===== src/rtl/timer_pkg.sv =====
// Shared register map, CTRL field positions and FSM state type for the
// memory-mapped interval timer.
package timer_pkg;

    localparam logic [1:0] CTRL_OFS   = 2'b00;
    localparam logic [1:0] PRESET_OFS = 2'b01;
    localparam logic [1:0] COUNT_OFS  = 2'b10;

    localparam int unsigned EN_BIT   = 0;
    localparam int unsigned MODE_LSB = 1;
    localparam int unsigned MODE_MSB = 2;
    localparam int unsigned IM_BIT   = 3;

    // Encodings 2'b10 and 2'b11 are treated as one-shot.
    localparam logic [1:0] MODE_ONESHOT = 2'b00;
    localparam logic [1:0] MODE_RELOAD  = 2'b01;

    typedef enum logic [1:0] {
        IDLE = 2'd0,
        LOAD = 2'd1,
        CNT  = 2'd2,
        INT  = 2'd3
    } state_t;

endpackage


===== src/rtl/timer_counter.sv =====
// 32-bit down-counting timer with one-shot / auto-reload modes, a maskable
// level interrupt and a combinational register read port.
module timer_counter
    import timer_pkg::*;
(
    input  logic        clk,
    input  logic        reset,
    input  logic [31:2] Addr,
    input  logic        WE,
    input  logic [31:0] Din,
    output logic [31:0] Dout,
    output logic        IRQ
);

    logic [3:0]  ctrl;
    logic [31:0] preset;
    logic [31:0] count;
    logic        irq_flag;
    state_t      state;

    logic        ctrl_wr;
    logic        preset_wr;
    logic        unused_addr;

    assign ctrl_wr     = WE && (Addr[3:2] == CTRL_OFS);
    assign preset_wr   = WE && (Addr[3:2] == PRESET_OFS);
    assign unused_addr = ^Addr[31:4];

    // CPU register writes follow the FSM case so a CTRL write in the same
    // cycle overrides the FSM clearing EN or setting irq_flag.
    always_ff @(posedge clk or negedge reset) begin
        if (!reset) begin
            ctrl     <= '0;
            preset   <= '0;
            count    <= '0;
            irq_flag <= 1'b0;
            state    <= IDLE;
        end else begin
            unique case (state)
                IDLE: begin
                    if (ctrl[EN_BIT]) state <= LOAD;
                end
                LOAD: begin
                    count <= preset;
                    state <= CNT;
                end
                CNT: begin
                    if (!ctrl[EN_BIT]) begin
                        state <= IDLE;
                    end else if (count > 32'd1) begin
                        count <= count - 32'd1;
                    end else begin
                        count    <= '0;
                        irq_flag <= 1'b1;
                        state    <= INT;
                    end
                end
                INT: begin
                    if (ctrl[MODE_MSB:MODE_LSB] == MODE_RELOAD) begin
                        irq_flag <= 1'b0;
                        state    <= LOAD;
                    end else begin
                        ctrl[EN_BIT] <= 1'b0;
                        state        <= IDLE;
                    end
                end
                default: state <= IDLE;
            endcase

            if (preset_wr) preset <= Din;
            if (ctrl_wr) begin
                ctrl     <= Din[3:0];
                irq_flag <= 1'b0;
            end
        end
    end

    always_comb begin
        Dout = '0;
        unique case (Addr[3:2])
            CTRL_OFS:   Dout = {28'd0, ctrl};
            PRESET_OFS: Dout = preset;
            COUNT_OFS:  Dout = count;
            default:    Dout = '0;
        endcase
    end

    assign IRQ = ctrl[IM_BIT] & irq_flag;

endmodule


===== config.mk =====
export PLATFORM = asap7
export DESIGN_NAME = timer_counter
export DESIGN_NICKNAME = d
export VERILOG_FILES = /design/src/rtl/timer_pkg.sv /design/src/rtl/timer_counter.sv
export SDC_FILE = /design/constraint.sdc
export NUM_CORES = 1
export LEC_CHECK = 0
export BUFFER_PORTS_ARGS = -buffer_cell BUFx2_ASAP7_75t_R
export CAP_MARGIN = 20
export CELL_PAD_IN_SITES_DETAIL_PLACEMENT = 0
export CELL_PAD_IN_SITES_GLOBAL_PLACEMENT = 1
export CORE_MARGIN = 1.5
export CORE_UTILIZATION = 42
export CORNER = BC
export DETAILED_ROUTE_END_ITERATION = 8
export PLACE_DENSITY = 0.89
export SLEW_MARGIN = 30
export SYNTH_ARGS = -nofsm -noshare
export SYNTH_HDL_FRONTEND = slang
export SYNTH_SLANG_ARGS = --single-unit

===== constraint.sdc =====
# times in ps, capacitances in fF
create_clock -name clk -period 212 [get_ports clk]
set_input_delay 31.8 -clock clk [delete_from_list [all_inputs] [get_ports clk]]
set_output_delay 31.8 -clock clk [all_outputs]
set_load 1 [all_outputs]

Word level (Yosys, flattened, before mapping)
Cells that the tools add are included.
Word-level totals
  bits of input ports: 65
  output and inout port bits: 33
  register bits after elaboration: 71
  logic and storage cells: 50
Operators by class
  $add $sub $neg: 1
  eq/ne operators: 13
  multiplexer cells: 17
  magnitude comparators: 1
  bitwise gates (word level): 1
  reductions and logical operators: 11
Operators by type and width (number)
  $pmux W32 S3: 1
  $mux W32: 2
  $pmux W32 S2: 1
  $gt A32 B1 Y1 const B: 1
  $sub A32 B1 Y32 const B: 1
  $ne A3 B3 Y1 const B: 4
  $mux W1: 8
  $pmux W2 S4: 1
  $eq A2 B1 Y1 const B: 3
  $eq A2 B2 Y1 const B: 3
  $mux W2: 3
  $ne A2 B2 Y1 const B: 3
  $reduce_and A2 Y1: 3
  $logic_not A2 Y1: 2
  $reduce_and A4 Y1: 1
  $reduce_bool A2 Y1: 2
  $reduce_bool A3 Y1: 1
  $logic_and A1 B1 Y1: 2
  $pmux W1 S2: 1
  $and A1 B1 Y1: 1

Logic depth before layout (Yosys ltp)
Gate-level depths: netlist (run 1).
  word-level depth: 5
  gate-level depth with buffers: 8
  gate-level depth less buffers: 6

Least setup slack after synthesis (run 1)
No wires, ideal clock.
  path type: reg2reg
  from: register state[0]
  to: register count[30]
  path slack: 8.1 ps
  stages on the path, launching flop included: 8
  arrival time: 188.2 ps
  data required time: 196.3 ps
  library setup time: 15.7 ps
  clock period less this slack: 203.9 ps
  path buffers: 1
  cells stage by stage: DFFASRHQNx1 -> INVx2 -> NAND2x1 -> AND2x2 -> INVx1 -> BUFx2 -> OA21x2 -> OAI22x1
Between the ends
  longest elaborated chain between the ends: 3
Ends and longest elaborated chain
  start, declared: RTL line timer_counter.sv:19  | state_t state;
  start signal, assigned: RTL line timer_counter.sv:37  | state <= IDLE;
  start signal, assigned: RTL line timer_counter.sv:41  | if (ctrl[EN_BIT]) state <= LOAD;
  start signal, assigned: RTL line timer_counter.sv:45  | state <= CNT;
  $eq A2 B2 Y1 / $eq A2 B1 Y1 (equally long branches): RTL line timer_counter.sv:39  | unique case (state)
  $ne A2 B2 Y1 (no line) / $reduce_bool A2 Y1 (equally long branches)
  $reduce_and A2 Y1 (no line)
  end signal, assigned: RTL line timer_counter.sv:44  | count <= preset;
  end signal, assigned: RTL line timer_counter.sv:51  | count <= count - 32'd1;
  end, declared: RTL line timer_counter.sv:17  | logic [31:0] count;
Several ways; a longest one is shown, not always the timed one.
A chain may end at the register's enable or synchronous reset.

Worst setup path after layout (run 1)
  from: register state[1]
  to: register count[3]
The elaborated chain is that of the path after synthesis.

==> impl_results.md, run 1 <==
- Slowest cell on crit path: DFFASRHQNx1
- Vias per cell: 7.38
- Register area share after synthesis: 39.4%
- Final Power: 3.06 mW
- Die area: 248 sq um
- Util after Layout: 53.6%
- Min-delay worst type: primary input to flop
- VDD IR-drop max: around 9.8 mV
- Layout net count: ~740
- Placer Congestion: ~0.56
- Leak: 41.3 nW
- Minimum clock period: approximately 210 ps
- Syn Area/Cell: approximately 0.14 sq um
- First-pass GRT wire length: 2640 microns
- RSZ-0062 raised after global routing: false
- DRC violations left: 0
- Max Fclk: approximately 4800 MHz
- Post-synthesis cell type count: 33
- Ys async rst share: 100%
- Relative slew slack: 57.2%
- Synth warn: 1
- Worst Setup Start Kind: flop
- Tightest Pin Transition: between 100 and 150 ps
- Most frequent cell on the critical path: BUFx3
- Vias after detailed routing: 5672
- FILL cells: a little over 800
- Vias in the first global route: 5299
- Slowest cell delay on critical path: between 60 and 70 ps
- IO Pins: 98
- Share of cells above drive strength 1: a little under two fifths
- Reg clk slew, reported paths: slightly below 20 ps
- Final setup TNS: 0 ps
- Initial Util: between 40% and 50%
- FF-to-FF path depth: 7
- ANT cells: 0
- Inst Count DP: between 700 and 800
- Number of max-cap violations: 0
- Mapped Cells: ~480
- Row Count: 46
- WS Path Type: flop to flop
- Hold path depth: 3
- Clk buf depth: 2
- Final non-filler cell area: 84.9 sq um
- Post-synth top flop: DFFASRHQNx1
- Status: finished clean
- CTS Buf Count: 9
- Starting DRC count in detailed routing: around 160
- TritonCTS clock tree: built
- Total GRT Usage: under 10%
- Avg WL per Cell: around 2.1 microns
- CP cell instances: BUFx3 -> NAND2x1 -> AND2x2 -> INVx1 -> BUFx3 -> OA21x2 -> NAND3x1
- Area growth syn-to-layout: 24.1%
- Routed wire length: around 1600 microns
- DRT Pass-1 Iters: 4
- Die X: ~16 microns
- Reg2reg setup slack: between 2 and 3 ps
- Worst EP required: about 250 ps
- Clock latency on the worst-skew pair: between 40 and 50 ps
- Floorplan Core Area: approximately 160 sq um
- Seq cells post-synth: 71
- Root Buffer: BUFx4
- Maximum number of pins on one net before global-route repair: 72
- Die height: approximately 16 microns
- Period utilization: between 90% and 100%
- Final Hold Fails: 0
- Mapped cell area: about 68 sq um
- Power Density: about 36000 mW/mm^2
- Final setup fails: 0
- Cell Count, Final, Fillers Out: about 770
- Final Max Tran Viols: 0
- DP HPWL: 1210 microns
- Routed Antenna Nets: 0
- GRT overflow: 0
- Crit Path Max Fanout: 10
- Worst path arrival time: ~240 ps
- H-Tree Level Count: 3
- Crit. End Element: flop
- DP Area: around 80 sq um
- Clock sinks: 71
- Port Buf Inserts: 69
- Worst Skew: ~3.3 ps
Yosys cell counts, drive strengths merged (3+ instances only):
| cell type | number | share of area (%) |
|---|---|---|
| DFFASRHQN | 71 | 39 |
| BUF | 56 | 7.2 |
| AO21 | 53 | 6.8 |
| OAI22 | 46 | 9.8 |
| NOR2 | 38 | 4.9 |
| NAND2 | 32 | 4.1 |
| AND4 | 26 | 3.9 |
| OA21 | 26 | 3.9 |
| AND3 | 21 | 2.7 |
| INV | 21 | 1.4 |
| AND2 | 16 | 2.0 |
| AOI21 | 14 | 2.4 |
| OA22 | 13 | 2.8 |
| AO32 | 9 | 1.6 |
| AND5 | 8 | 1.6 |
| OA211 | 6 | 1.0 |
| OAI21 | 6 | 1.0 |
| OR3 | 6 | 0.77 |
| OR4 | 3 | 0.45 |
registers in the layout, indices dropped and copies added, names as in the netlist:
register,flops
count,32
ctrl,4
irq_flag,1
preset,32
state,2
per-layer routing:
metal / up-vias / wire (microns) / global-route usage, % / part of all wire (%)
M1: 2064 / - / - / -
M3: 393 / 798 / 16.2 / 49
M2: 3163 / 618 / 19.3 / 38
M4: 52 / 164 / 1.78 / 10
M6: 0 / 0 / 0 / 0
M5: 0 / 59 / 2.65 / 3.6
M7: - / 0 / 0 / 0
through the flow:
step                hold WS (ps)  worst slack [ps]
finish                      4.83              2.91
global route                3.86             0.653
CTS                         1.16              2.65
detailed placement          45.2              5.77
global placement            44.6              7.14
floorplan                   14.9              8.08
where the power goes:
part	switching, mW	internal [mW]	leakage (nW)
clock network	0.197	0.225	1.70
logic	0.908	0.853	31.4
registers	0.166	0.709	8.23
cells by family (layout without fill, tap and decap cells):
logic type	after synthesis	count (layout)	share of synthesized area, %
compound gates	179	179	30.8
simple gates	153	153	21.2
buf+inv	77	203	8.59
flops	71	71	39.4
other cells	1	71	0.0640
worst max-delay path: cells and delay by family (launching register included):
| kind | cells | cell delay, ps |
|---|---|---|
| AND/OR/NAND/NOR | 3 | 36 |
| AO/OA/AOI/OAI | 1 | 19 |
| flip-flops | 1 | 61 |
| buffers and inverters | 3 | 74 |
path summary, 6_finish.rpt:
path / endpoint / start
setup / recovery: count[3] / state[1]
hold / removal: preset[30] / Din[30]
setup reg to reg: count[3] / state[1]
hold reg to reg: ctrl[1] / ctrl[1]
max in group asynchronous: ctrl[2] / reset
min in group asynchronous: preset[5] / reset
repair_timing:
item / in CTS / in global routing
setup endpoints to repair: 0 / 13
hold buffers: 32 / 1
setup buffers: 0 / 3
gates resized for setup: 0 / 3
endpoints found under the hold margin: 35 / 2
layout make-up:
class / count / area [sq um] / share of cell area [%]
multi-input combinational: 332 / 35.6 / 42.0
timing repair buffer: 166 / 13.6 / 16.0
tie: 71 / 3.11 / 3.66
inverter: 21 / 0.948 / 1.12
clock inverter: 3 / 0.248 / 0.292
sequential: 71 / 26.9 / 31.7
tap: 92 / 2.68 / 3.16
clock buffer: 13 / 1.79 / 2.11
cells in the final DEF, fill, tap and decap left out, types with 3 or more instances in the layout:
cell / instances
BUFx2: 102
DFFASRHQNx1: 71
TIEHIx1: 71
BUFx3: 55
AO21x1: 53
OAI22x1: 46
NOR2x1: 37
NAND2x1: 32
OA21x2: 26
AND4x1: 24
AND3x1: 20
INVx1: 19
AND2x2: 16
AOI21x1: 14
OA22x2: 13
BUFx4: 9
BUFx6f: 9
AND5x1: 7
AO32x1: 7
OR3x1: 6
OAI21x1: 6
OA211x2: 6
OR4x1: 3
BUFx12: 3
Power figures use the tool's default switching activity.
==> inputs of run 2 (changes only) <==
--- a/config.mk
+++ b/config.mk
@@ -8,13 +8,12 @@
 export BUFFER_PORTS_ARGS = -buffer_cell BUFx2_ASAP7_75t_R
 export CAP_MARGIN = 20
 export CELL_PAD_IN_SITES_DETAIL_PLACEMENT = 0
-export CELL_PAD_IN_SITES_GLOBAL_PLACEMENT = 1
+export CELL_PAD_IN_SITES_GLOBAL_PLACEMENT = 2
 export CORE_MARGIN = 1.5
-export CORE_UTILIZATION = 42
+export CORE_UTILIZATION = 38
 export CORNER = BC
 export DETAILED_ROUTE_END_ITERATION = 8
-export PLACE_DENSITY = 0.89
-export SLEW_MARGIN = 30
+export PLACE_DENSITY = 0.95
 export SYNTH_ARGS = -nofsm -noshare
 export SYNTH_HDL_FRONTEND = slang
 export SYNTH_SLANG_ARGS = --single-unit
==> run 2 against run 1 <==
  * Flip-flop and latch count unchanged
  * Wire length increased by 3.0%
  * First-iteration DRC count decreased by 26%
  * Cell area decreased by 0.34%
  * Combinational power about the same
  * Clock skew decreased by 0.14 ps
  * Setup slack got worse by 0.98 ps
  * Global-route usage decreased by 0.62 points
  * Core utilization decreased by 5.9 points
  * Critical path type unchanged
==> impl_results.md, run 2 (same netlist as run 1, synthesis figures left out) <==
- Status: finished clean
- First-pass GRT wire length: roughly 2600 microns
- Vias after detailed routing: 5645
- Clk buf depth: 2
- RSZ-0062 raised after global routing: true
- DP HPWL: ~1200 microns
- Crit Path Max Fanout: 18
- Dpl ws: ~8 ps
- Top flop regs: count (32), preset (32), ctrl (4)
- Vias in the first global route: slightly above 5k
- Min-delay worst type: primary input to flop
- Share of cells above drive strength 1: 37.5%
- IO Pins: 98
- DRC violations left: 0
- Avg WL per Cell: between 2 and 2.5 microns
- Util after Layout: 47.7%
- Clock latency on the worst-skew pair: ~48 ps
- Clock sinks: slightly above 70
- DRT Pass-1 Iters: 3
- Final setup fails: 0
- Most frequent cells in the layout: BUFx2, DFFASRHQNx1, TIEHIx1
- Starting DRC count in detailed routing: roughly 120
- Leak: approximately 40 nW
- Die height: 16.4 microns
- GRT overflow: 0
- Worst Setup Start Kind: flop
- Layout net count: between 700 and 800
- Area growth syn-to-layout: 23.6%
- Power Density: between 30000 and 40000 mW/mm^2
- Final Hold Fails: 0
- Die X: about 16 microns
- Routed wire length: between 1500 and 2000 microns
- Root Buffer: BUFx4
- TritonCTS clock tree: built
- Port Buf Inserts: between 60 and 70
- Relative slew slack: between 50 and 60%
- Final Max Tran Viols: 0
- Combinational Power Share: around three fifths
- CTS Buf Count: 9
- Int Pwr: 1.73 mW
- Reg power frac: about 29%
- Routed Antenna Nets: 0
- Period utilization: between 90 and 100%
- ANT cells: 0
- Die area: 269 sq um
- Clock share of power: approximately 13%
- Max Fclk: approximately 4800 MHz
- Minimum clock period: around 210 ps
- H-Tree Level Count: 3
- Worst path arrival time: 251 ps
- Vias per cell: 7.28
- WS Path Type: flop to flop
- VDD IR-drop max: around 7.4 mV
- Floorplan Core Area: approximately 180 sq um
- Worst EP required: ~250 ps
- Tightest Pin Transition: approximately 130 ps
- Number of max-cap violations: 0
- Maximum number of pins on one net before global-route repair: a little over 70
- PnR worst setup slack: between 1.5 and 2 ps
- Leading cell type in the layout, fill and taps excluded: BUFx2
- Final Power: between 2 and 3 mW
- Worst Skew: just over 3 ps
- NetSw: approximately 1.3 mW
- Sw frac: a little over two fifths
- Reg clk slew, reported paths: between 15 and 20 ps
- Total GRT Usage: under 10%
- Final non-filler cell area: approximately 85 sq um
- Initial Util: between 30% and 40%
- DP Area: approximately 80 sq um
- Placer Congestion: 0.557
- Crit. End Element: flop
- Row Count: 49
run 2: cell count changes in the layout (fill, tap and decap cells not counted), moves of 2 or more:
cell	delta
INVx3	+2
BUFx3	+3
INVx4	-2
BUFx6f	-3
run 2: area by class of cell:
class | count | area, sq um
Sequential cell | 71 | 26.9
Timing Repair Buffer | 166 | 13.4
Tap cell | 98 | 2.86
Clock inverter | 4 | 0.321
Inverter | 21 | 0.933
Tie cell | 71 | 3.11
Multi-Input combinational cell | 332 | 35.6
Fill cell | 928 | 92.6
Clock buffer | 12 | 1.46
run 2: worst max-delay path, stage by stage (launching register included):
cell	delay (ps)
DFFASRHQNx1	56
AND4x1	31
AND4x1	29
AO31x2	32
BUFx6f	23
OA22x2	20
OAI22x1	8
run 2: metrics by stage:
| stage | cells | TNS (ps) | hold slack (ps) |
|---|---|---|---|
| global placement | 724 | 0 | 43.5 |
| global route | 775 | -0.0824 | 3.72 |
| CTS | 772 | 0 | 3.81 |
| floorplan | 551 | 0 | 14.9 |
| finish | 775 | 0 | 5.96 |
| detailed placement | 724 | 0 | 43.7 |
run 2: repair_timing:
item	CTS	global route
hold buffers	32	1
hold endpoints to repair	35	3
endpoints found under the setup margin	0	9
resized for setup	0	1
setup buffers	0	2
run 2: routing by layer:
layer	vias up	wire (microns)	share of wire, %	track usage, %
M6	0	0	0	0
M3	360	812	48	14.6
M7	-	0	0	0
M1	2064	-	-	-
M2	3173	666	39	18.3
M4	48	152	9.0	1.81
M5	0	59	3.5	2.27
run 2: power by group through the flow:
stage	sequential [mW]	combinational, mW	clock, mW
6_report	0.868	1.75	0.375
3_3_place_gp	0.879	1.69	0
2_1_floorplan	0.850	1.44	0
3_5_place_dp	0.882	1.71	0
5_1_grt	0.878	1.82	0.394
4_1_cts	0.870	1.73	0.378
run 2: path summary, 6_finish.rpt:
| path | end | depth (start not counted) | from | slack, ps |
|---|---|---|---|---|
| max | count[4] | 6 | count[14] | 2 |
| min | preset[25] | 3 | Din[25] | 6 |
| max reg2reg | count[4] | 6 | count[14] | 2 |
| min reg2reg | count[31] | 1 | preset[31] | 44 |
| max in group asynchronous | irq_flag | 3 | reset | 160 |
| min in group asynchronous | preset[13] | 3 | reset | 11 |
==> inputs of run 3 (changes only) <==
--- a/config.mk
+++ b/config.mk
@@ -14,6 +14,7 @@
 export CORNER = BC
 export DETAILED_ROUTE_END_ITERATION = 8
 export PLACE_DENSITY = 0.95
+export RECOVER_POWER = 100
 export SYNTH_ARGS = -nofsm -noshare
 export SYNTH_HDL_FRONTEND = slang
 export SYNTH_SLANG_ARGS = --single-unit
==> run 3 against run 2 <==
  * Cell area down 0.38%
  * Critical endpoint unchanged
  * Core utilization fell by 0.18 points
  * Flip-flop and latch count unchanged
  * Sequential power is essentially flat
  * Largest power group unchanged
  * Largest cell class unchanged
==> impl_results.md, run 3 (same netlist as run 1, synthesis figures left out) <==
- Final Max Tran Viols: 0
- IO Pins: 98
- Floorplan Core Area: around 180 sq um
- Reg clk slew, reported paths: between 15 and 20 ps
- Die area: 269 sq um
- Vias in the first global route: between 5k and 6k
- Relative slew slack: approximately a fifth
- Leading cell type in the layout, fill and taps excluded: BUFx2
- VDD IR-drop max: 7.36 mV
- Combinational Power Share: ~60%
- Port Buf Inserts: 69
- Final Hold Fails: 0
- Routed Antenna Nets: 0
- Status: finished clean
- Worst path arrival time: about 250 ps
- Reg power frac: between 20 and 30%
- Period utilization: 99.2%
- Top routing layer in use: M5
- Max Fclk: about 4800 MHz
- DRT Pass-1 Iters: 3
- Sw frac: between 40% and 50%
- Starting DRC count in detailed routing: between 100 and 150
- Die height: between 15 and 20 microns
- First-pass GRT wire length: around 2600 microns
- Clock share of power: 12.6%
- Routed wire length: about 1700 microns
- Area growth syn-to-layout: 23.2%
- Min-delay worst type: primary input to flop
- NetSw: roughly 1.3 mW
- DP HPWL: 1230 microns
- Die X: ~16 microns
- Vias after detailed routing: around 5.6k
- Clock sinks: about 70
- WL M2: around 660 microns
- CTS Buf Count: 9
- Worst Setup Start Kind: flop
- Maximum number of pins on one net before global-route repair: 72
- Final setup TNS: 0 ps
- FILL cells: between 900 and 1k
- RSZ-0062 raised after global routing: true
- Leak: 40.3 nW
- ANT cells: 0
- Initial Util: between 30% and 40%
- Most frequent cells in the layout: BUFx2, DFFASRHQNx1, TIEHIx1
- Crit Path Max Fanout: 18
- Total GRT Usage: under 10%
- Crit. End Element: flop
- WS Path Type: flop to flop
- Layout net count: 737
- Worst Skew: around 3.1 ps
- Minimum clock period: 210 ps
- Worst EP required: about 250 ps
- Power Density: ~35000 mW/mm^2
- Row Count: between 40 and 50
- Placer Congestion: around 0.56
- Share of cells above drive strength 1: 37.4%
- Vias per cell: 7.27
- Avg WL per Cell: 2.18 microns
- DRC violations left: 0
- Int Pwr: 1.72 mW
- Root Buffer: BUFx4
- Cell Count, Final, Fillers Out: 775
- WL M4: ~160 microns
- Tightest Pin Transition: between 200 and 300 ps
- GRT overflow: 0
- Number of max-cap violations: 0
- H-Tree Level Count: 3
- M3 Wirelength: 813 microns
- Top flop regs: count (32), preset (32), ctrl (4)
- Final setup fails: 0
- Clock latency on the worst-skew pair: around 48 ps
- Inst Count DP: a little over 700
- Clk buf depth: 2
- TritonCTS clock tree: built
## run 3: cell types whose count changed in the layout (fill, tap and decap cells not counted)
cell,before,now
AND3x1,20,21
BUFx2,103,112
BUFx6f,6,3
AND3x2,1,0
BUFx3,58,52
## run 3: cell type report
cell class	instances	area, sq um	share of cell area [%]
timing repair buffer	166	13.1	15.5
multi-input combinational	332	35.6	42.2
tap	98	2.86	3.39
tie	71	3.11	3.69
sequential	71	26.9	31.9
clock buffer	12	1.46	1.73
inverter	21	0.933	1.11
clock inverter	4	0.321	0.381
## run 3: worst paths after layout
path	slack [ps]	cells past startpoint	endpoint	start
min	6	3	preset[25]	Din[25]
max	2	6	count[4]	count[14]
max in group asynchronous	105	3	irq_flag	reset
min in group asynchronous	53	3	preset[13]	reset
max reg2reg	2	6	count[4]	count[14]
min reg2reg	44	1	count[31]	preset[31]
## run 3: routing by layer
layer / vias to the layer above / global-route usage [%]
M1: 2064 / -
M2: 3161 / 18.3
M3: 358 / 14.6
M4: 48 / 1.81
M5: 0 / 2.27
M6: 0 / 0
M7: - / 0
## run 3: power groups by stage
stage,registers (mW),clock network [mW],logic (mW)
global placement,0.879,0,1.69
detailed placement,0.882,0,1.71
floorplan,0.850,0,1.44
finish,0.869,0.376,1.74
global route,0.879,0.394,1.81
CTS,0.870,0.378,1.73
## run 3: worst max-delay path, cell delays in order (launching register included)
cell and delay (ps):
DFFASRHQNx1 56, AND4x1 31, AND4x1 29, AO31x2 32, BUFx6f 23, OA22x2 20, OAI22x1 8
## run 3: through the flow
stage | utilization (%) | setup slack [ps] | power [mW] | area, sq um | hold slack (ps)
global placement | 45.3 | 7.37 | 2.57 | 80.2 | 43.5
finish | 47.5 | 1.73 | 2.99 | 84.2 | 5.98
global route | 47.5 | -0.0824 | 3.08 | 84.2 | 3.73
detailed placement | 45.3 | 8.24 | 2.59 | 80.2 | 43.7
floorplan | - | 8.08 | 2.29 | 71.5 | 14.9
CTS | 47.6 | 4.04 | 2.98 | 84.3 | 3.81
## run 3: timing repair
action | 4_1_cts | 5_1_grt
setup buffers | 0 | 2
endpoints found under the setup margin | 0 | 9
hold endpoints to repair | 35 | 3
gates resized for setup | 0 | 1
hold buffers | 32 | 1
